$ cat src/rtl/uart_txarb.sv
// Round-robin arbiter sharing one uart tx path between N byte-stream requesters; grant held per packet.
// Optional stalled-grant revocation is built when UART_TXARB_TIMEOUT_EN is defined.
module uart_txarb #(
  parameter int N       = 4,
  parameter int DATA_   = 8,
  parameter int MAXLEN  = 16,
  parameter int TIMEOUT = 255,
  localparam int GW     = (N > 1) ? $clog2(N) : 1,
  localparam int CW     = $clog2(MAXLEN + 1)
) (
  input  logic               clk,
  input  logic               rst,
  input  logic [N-1:0]       valid,
  input  logic [N*DATA_-1:0] data,
  input  logic [N-1:0]       last,
  output logic [N-1:0]       ready,
  output logic [GW-1:0]      grant,
  output logic               busy,
  output logic               trunc,
  output logic               uart_we,
  output logic [DATA_-1:0]   uart_din,
  input  logic               uart_txavail
`ifdef UART_TXARB_TIMEOUT_EN
  ,
  output logic               timeout
`endif
);

  typedef enum logic {IDLE, SEND} state_t;

  state_t         state, state_nx;
  logic [GW-1:0]  ptr;
  logic [GW-1:0]  pick;
  logic [GW-1:0]  idx;
  logic [GW:0]    j;
  logic           found;
  logic [CW-1:0]  cnt;
  logic           xfer;
  logic           at_max;
  logic           pkt_end;
  logic           end_cnt;
  logic           idle_hit;
  logic           rel;
  logic [GW-1:0]  ptr_nx;

  // Rotating priority search starting at ptr, wrapping past N-1 back to 0.
  always_comb begin
    pick  = ptr;
    found = 1'b0;
    j     = '0;
    idx   = '0;
    for (int k = 0; k < N; k++) begin
      j = {1'b0, ptr} + (GW+1)'(k);
      if (j >= (GW+1)'(N)) j = j - (GW+1)'(N);
      idx = j[GW-1:0];
      if (!found && valid[idx]) begin
        found = 1'b1;
        pick  = idx;
      end
    end
  end

  always_comb begin
    ready    = '0;
    uart_din = data[int'(grant)*DATA_ +: DATA_];
    if (state == SEND && uart_txavail) ready[grant] = 1'b1;
    xfer    = valid[grant] & ready[grant];
    uart_we = xfer;
    at_max  = (cnt == CW'(MAXLEN - 1));
    pkt_end = xfer & (last[grant] | at_max);
    end_cnt = xfer & at_max & ~last[grant];
    rel     = pkt_end | idle_hit;
    ptr_nx  = (grant == GW'(N - 1)) ? '0 : grant + 1'b1;
  end

  always_comb begin
    state_nx = state;
    case (state)
      IDLE:    if (found) state_nx = SEND;
      SEND:    if (rel)   state_nx = IDLE;
      default: state_nx = IDLE;
    endcase
  end

  always_ff @(posedge clk or posedge rst) begin
    if (rst) state <= IDLE;
    else     state <= state_nx;
  end

  always_ff @(posedge clk or posedge rst) begin
    if (rst) begin
      ptr   <= '0;
      cnt   <= '0;
      grant <= '0;
      busy  <= 1'b0;
      trunc <= 1'b0;
    end else begin
      trunc <= end_cnt;
      if (state == IDLE) begin
        if (found) begin
          grant <= pick;
          busy  <= 1'b1;
          cnt   <= '0;
        end
      end else if (rel) begin
        busy <= 1'b0;
        ptr  <= ptr_nx;
        cnt  <= '0;
      end else if (xfer) begin
        cnt <= cnt + 1'b1;
      end
    end
  end

`ifdef UART_TXARB_TIMEOUT_EN
  localparam int TW = $clog2(TIMEOUT + 1);
  logic [TW-1:0] idle_cnt;

  // Only an absent requester counts toward revocation; uart backpressure never does.
  assign idle_hit = (state == SEND) && !valid[grant] && (idle_cnt == TW'(TIMEOUT - 1));

  always_ff @(posedge clk or posedge rst) begin
    if (rst) begin
      idle_cnt <= '0;
      timeout  <= 1'b0;
    end else begin
      timeout <= idle_hit;
      if (state != SEND || valid[grant] || idle_hit) idle_cnt <= '0;
      else                                           idle_cnt <= idle_cnt + 1'b1;
    end
  end
`else
  assign idle_hit = 1'b0;
`endif

endmodule
$ cat config.mk
export PLATFORM = ihp-sg13g2
export DESIGN_NAME = uart_txarb
export DESIGN_NICKNAME = d
export VERILOG_FILES = /design/src/rtl/uart_txarb.sv
export SDC_FILE = /design/constraint.sdc
export NUM_CORES = 1
export LEC_CHECK = 0
export CORE_AREA = 35 35 98 101
export DETAILED_ROUTE_END_ITERATION = 10
export DIE_AREA = 0 0 133 136
export DONT_BUFFER_PORTS = 1
export SYNTH_ARGS = -nofsm -noshare
export SYNTH_HDL_FRONTEND = slang
export SYNTH_SLANG_ARGS = --single-unit
export TNS_END_PERCENT = 1
$ cat constraint.sdc
create_clock -name clk -period 1.1 [get_ports clk]
set_input_delay 0.11 -clock clk [delete_from_list [all_inputs] [get_ports clk]]
set_output_delay 0.11 -clock clk [all_outputs]
set_load 0.005 [all_outputs]
==> impl_metrics.ini, run 1 <==
[yosys]
syn_area_per_cell_sq_um = 17.4
yosys_warning_total = 1
yosysSeqAreaShare_pct = 36.0
synth_fp_nets = 137
ys_seq_elements = 12
synthDistinctLibCells = 24
synthesis.area_sq_um = 1630
synthCells = 94

[finish]
num-nets-final = 154
stdcell_count = 109
insertedDiodeCount = 0
area_growth_syn_to_layout_pct = 6.67
final_layout_size_suffix_gt1_share_pct = 10.1
post-route-util_pct = 45.8

[placed_design]
hpwl_um = 4120
portBuffers = 0
gp_congestion = 0.678
dp_cells = 102

[clocking]
worst_setup_hold_path_clk_slew_ns = 0.07
postCtsHoldBufs = 0
cts_made_buffers = 3
cts.sinks = 12
htree_levels = 1
tritoncts = built
clockBufferDepth = 2
cts.root.buffer_cell = sg13g2_buf_2
clock_latency_ns = 0.16

[worst_setup_path]
critical_path_class = reg -> reg
crit_path_max_incr_delay_ns = 0.22
timing.critical_path.to_type = flop
critical_path_buf_inv_count = 1
critical_path_maximum_fanout = 5
critical_path_arrival_ns = 1.10
cp_top_family = simple AND/OR/NAND/NOR gates
path_common_cell = sg13g2_nand3b_1
critical-path-slowest-cell = sg13g2_dfrbpq_2
critPathRequiredTime_ns = 1.15
crit_path_start_kind = flop
critical_path.cell_chain = nand3b_1 -> nand2b_2 -> and2_2 -> buf_1 -> or4_1 -> nand3b_1

[sta]
final_max_slew_viol_count = 0
fanout_violations = 0
worst_pin_slew_ns = 0.224
finClkSkew_ns = 0.00104
tns_ns = 0
slew_headroom_pct = 91.0
period_minus_slack_ns = 1.05
setup_violations = 0
setup_repair_after_global_routing_missed_its_margin = true
achievable-frequency_ghz = 0.956
hold_violations = 0
fin_crit_sh_pct = 95.1

[pwr]
peakVddDrop_mv = 6.60
p_leak_uw = 0.138
power_per_cell_area_nw_per_um2 = 1150

[floorplan]
taps = 0
std_cell_rows = 16
floorplan.initialDensity_pct = 42.9
chipHeight_um = 136
io_pins = 60
die_w_um = 133
die_area_sq_um = 18100
floorplan_core_area_sq_um = 3800

[grt]
first_global_vias = 792
wire_length_of_the_first_global_routing_pass_um = 6330
grt_use_total_pct = 3.46
grt_antenna_before_repair = 0
global_route.overflow_total = 0
grt_start_max_net_pins = 9

[drt]
avgRoutedWirePerCell_um = 42.0
route.detailed.vias_per_inst = 6.67
postRouteWirelength_um = 4580
drt_iter0_drc = 19
num_vias = 727
ant_nets = 0
remaining_drc_errors = 0
firstDrtPassIters = 4

[run]
timing.max_cap.violations = 0

[run_status]
status = completed

[min_path]
hold_path.class = in -> async
## path summary, 6_finish.rpt
path                                            from                    to  slack [ns]  cells after the start
worst min-delay path                             rst  grant[0]$_DFFE_PP0P_        0.16                      1
worst min register to register    cnt[4]$_DFFE_PP0P_    cnt[4]$_DFFE_PP0P_        0.28                      1
max in group asynchronous                        rst       trunc$_DFF_PP0_        0.64                      2
worst max-delay path            grant[1]$_DFFE_PP0P_    cnt[3]$_DFFE_PP0P_        0.05                      6
min in group clk                            valid[3]  grant[1]$_DFFE_PP0P_        0.18                      3
worst max register to register  grant[1]$_DFFE_PP0P_    cnt[3]$_DFFE_PP0P_        0.05                      6
## flip-flops by register name, summed over array words and instances, names as in the netlist
register / count
cnt: 5
grant: 2
ptr: 2
busy: 1
state: 1
trunc: 1
## what timing repair did
item                       4_1_cts  5_1_grt
setup buffers                    0        4
setup endpoints to repair       11       12
gates resized for setup          4        2
pin swaps                        0        1
## through the flow
stage          power (uW)  instance area, sq um  hold slack [ns]  setup WS, ns
2_1_floorplan        1670                  1630            0.253         0.129
3_3_place_gp         1840                  1670            0.267        0.0603
3_5_place_dp         1850                  1670            0.267        0.0586
4_1_cts              1990                  1710            0.172       0.00604
5_1_grt              2120                  1740            0.180       -0.0163
6_report             2000                  1740            0.165        0.0536
## layer usage
metal,global-route usage (%),wire (um),up-vias
Metal5,0,0,-
Metal4,0,49,0
Metal1,-,-,393
Metal3,8.27,3130,6
Metal2,5.15,1400,328
## layout by cell type, fill, tap and decap left out, types with 3 or more instances in the layout
cell             netlist  layout
sg13g2_inv_1          10      10
sg13g2_nand2_1         5       5
sg13g2_o21ai_1         6       6
sg13g2_nand3_1         7       7
sg13g2_buf_1           2      12
sg13g2_a21oi_1         7       7
sg13g2_buf_2           0       6
sg13g2_mux2_1          3       3
sg13g2_nand3b_1        4       4
sg13g2_mux4_1          9       9
sg13g2_nor2_1         10      10
sg13g2_dfrbpq_1       12      10
## synth_stat cells
cell type | instances | share of area, %
sg13g2_a21oi_1 | 7 | 3.9
sg13g2_a221oi_1 | 2 | 1.8
sg13g2_a22oi_1 | 2 | 1.3
sg13g2_and2_1 | 2 | 1.1
sg13g2_buf_1 | 2 | 0.89
sg13g2_buf_8 | 1 | 1.4
sg13g2_dfrbpq_1 | 12 | 36
sg13g2_inv_1 | 10 | 3.3
sg13g2_mux2_1 | 3 | 3.3
sg13g2_mux4_1 | 9 | 21
sg13g2_nand2_1 | 5 | 2.2
sg13g2_nand2b_1 | 1 | 0.56
sg13g2_nand2b_2 | 2 | 1.8
sg13g2_nand3_1 | 7 | 3.9
sg13g2_nand3b_1 | 4 | 3.1
sg13g2_nand4_1 | 1 | 0.67
sg13g2_nor2_1 | 10 | 4.4
sg13g2_nor3_1 | 1 | 0.56
sg13g2_nor4_1 | 1 | 0.67
sg13g2_o21ai_1 | 6 | 3.3
sg13g2_or2_1 | 2 | 1.1
sg13g2_or3_1 | 1 | 0.78
sg13g2_or4_1 | 1 | 0.89
sg13g2_xnor2_1 | 2 | 1.8
## where the power goes
group	internal [uW]	total, uW	switching [uW]
clock network	54.7	140	85.1
logic	542	966	424
registers	791	893	102
## logic make-up after synthesis
| logic type | synth area share (%) |
|---|---|
| simple gates | 21.8 |
| buf+inv | 5.67 |
| xor+xnor | 1.78 |
| flops | 36.0 |
| mux | 24.4 |
| compound gates | 10.3 |
## final cells by class
| class | instances | area, sq um |
|---|---|---|
| Clock buffer | 3 | 27.2 |
| Fill cell | 224 | 2060 |
| Inverter | 10 | 54.4 |
| Multi-Input combinational cell | 69 | 953 |
| Sequential cell | 12 | 591 |
| Timing Repair Buffer | 15 | 114 |
Power figures use the tool's default switching activity.
==> run 2, diff against run 1 <==
==> constraint.sdc (replaced) <==
create_clock -name clk -period 1.1 [get_ports clk]
set_input_delay 0 -clock clk [delete_from_list [all_inputs] [get_ports clk]]
set_output_delay 0 -clock clk [all_outputs]
set_load 0.005 [all_outputs]
==> run 2 against run 1 <==
  * Critical path depth stayed put
  * Wire length is 1.2% higher
  * Die area stayed put
  * Global-route usage is 0.055 points higher
  * Register-to-register slack better by 0.03 ns
  * Fmax is 3.4% higher
  * Sequential share of layout area is 0.29 points higher
  * Combinational power hardly changed
  * Critical path type unchanged
  * Critical endpoint is now cnt[1]$_DFFE_PP0P_
  * Largest cell class unchanged
==> impl_metrics.ini, run 2 (synthesized netlist as in run 1, its figures left out) <==
[run_status]
status = completed

[sta]
finClkSkew_ns = 0.00645
final_max_slew_viol_count = 0
fanout_violations = 0
period_minus_slack_ns = 1.01
fin_crit_sh_pct = 92.0
hold_violations = 0
slew_headroom_pct = 90.1
achievable-frequency_ghz = 0.988
setup_violations = 0
worst_pin_slew_ns = 0.247

[drt]
avgRoutedWirePerCell_um = 43.7
postRouteWirelength_um = 4640
route.detailed.vias_per_inst = 6.97
num_vias = 739
firstDrtPassIters = 4
remaining_drc_errors = 0
ant_nets = 0
drt_iter0_drc = 31

[finish]
area_growth_syn_to_layout_pct = 5.45
mostFrequentLayoutCell = sg13g2_dfrbpq_1
final_layout_size_suffix_gt1_share_pct = 11.3
num-nets-final = 151
n_fill_cell = 235
largest_reg_flops = 5
final_area_sq_um = 1720
insertedDiodeCount = 0
stdcell_count = 106
max_flop_register = cnt
layout.cells.most_common_list = sg13g2_dfrbpq_1 (11), sg13g2_inv_1 (10), sg13g2_nor2_1 (10), sg13g2_mux4_1 (9), sg13g2_buf_2 (8)
top_flop_regs = cnt: 5 flops, grant: 2 flops, ptr: 2 flops

[grt]
wire_length_of_the_first_global_routing_pass_um = 6390
grt_use_total_pct = 3.52
global_route.overflow_total = 0
grt_start_max_net_pins = 9
grt_antenna_before_repair = 0
first_global_vias = 782

[clocking]
postCtsHoldBufs = 0
htree_levels = 1
cts_made_buffers = 3
cts.sinks = 12
clockBufferDepth = 2
tritoncts = built
cts.root.buffer_cell = sg13g2_buf_2
worst_setup_hold_path_clk_slew_ns = 0.06
clock_latency_ns = 0.17

[min_path]
hold_path.class = in -> reg
worstHoldPathCells = 2

[worst_setup_path]
critical_path_maximum_fanout = 6
startpoint = grant[1]$_DFFE_PP0P_
critical-path-slowest-cell = sg13g2_dfrbpq_2
critical_path.cell_chain = nand3b_1 -> nand2b_2 -> and2_2 -> inv_1 -> nand3b_1 -> a21oi_1
timing.critical_path.to_type = flop
crit-reg2reg-capture = cnt[1]$_DFFE_PP0P_
path_common_cell = sg13g2_nand3b_1
timing.critical_path.depth = 6
critical_path.endpoint = cnt[1]$_DFFE_PP0P_
crit_path_start_kind = flop
rr_worst_depth = 6
timing.rr.start = grant[1]$_DFFE_PP0P_
critical_path_arrival_ns = 1.06
critical_path_class = reg -> reg
critical_path_buf_inv_count = 1
cp_top_family = simple AND/OR/NAND/NOR gates
critPathRequiredTime_ns = 1.15
crit_path_max_incr_delay_ns = 0.23
reg2reg_slack_ns = 0.09

[run]
timing.max_cap.violations = 0

[floorplan]
die_w_um = 133
io_pins = 60
floorplan_core_area_sq_um = 3800
std_cell_rows = 16
die_area_sq_um = 18100
taps = 0
chipHeight_um = 136
floorplan.initialDensity_pct = 42.9

[placed_design]
place_area_sq_um = 1670
portBuffers = 0
gp_congestion = 0.662
dp_cells = 101
hpwl_um = 4200

[pwr]
peakVddDrop_mv = 6.76
p_leak_uw = 0.136
power_per_cell_area_nw_per_um2 = 1160
-- run 2: cell types whose count changed in the layout (fill, tap and decap cells not counted) --
cell | previous run | this run
sg13g2_dfrbpq_1 | 10 | 11
sg13g2_buf_1 | 12 | 7
sg13g2_buf_2 | 6 | 8
sg13g2_dfrbpq_2 | 2 | 1
-- run 2: worst min path at each step --
stage / to / from / slack, ns
global placement: uart_din[3] / data[19] / 0.17
CTS: state$_DFF_PP0_ / valid[3] / 0.02
floorplan: ready[2] / uart_txavail / 0.09
detailed placement: uart_din[3] / data[19] / 0.17
finish: state$_DFF_PP0_ / valid[3] / 0.03
global route: state$_DFF_PP0_ / valid[3] / 0.02
-- run 2: power by group --
group	internal, uW	switching (uW)
clock	54.5	81.1
sequential	789	106
combinational	537	428
total	1380	615
-- run 2: timing repair --
action	CTS	global route
endpoints found under the setup margin	5	15
gates resized for setup	3	4
setup buffers	0	2
-- run 2: per-layer routing --
metal | track usage [%] | vias up | wire length, um
Metal5 | 0 | - | 0
Metal4 | 0 | 0 | 44
Metal3 | 8.50 | 12 | 3170
Metal2 | 5.10 | 339 | 1420
Metal1 | - | 388 | -
-- run 2: layout make-up --
class                   count  area [sq um]  area share [%]
multi-input cells          69           953            55.4
flip-flops and latches     12           590            34.3
repair buffers             12          96.2            5.59
inverters                  10          54.4            3.16
clock buffers               3          27.2            1.58
-- run 2: stage by stage --
step / setup WS [ns] / setup TNS [ns] / total power (uW) / hold WS, ns / util, %
6_report: 0.0883 / 0 / 2000 / 0.0260 / 45.2
5_1_grt: -0.00825 / -0.00825 / 2130 / 0.0247 / 45.2
4_1_cts: 0.0148 / 0 / 2000 / 0.0243 / 44.7
3_5_place_dp: 0.0393 / 0 / 1850 / 0.168 / 43.8
3_3_place_gp: 0.0831 / 0 / 1850 / 0.168 / 43.8
2_1_floorplan: 0.129 / 0 / 1670 / 0.0853 / -
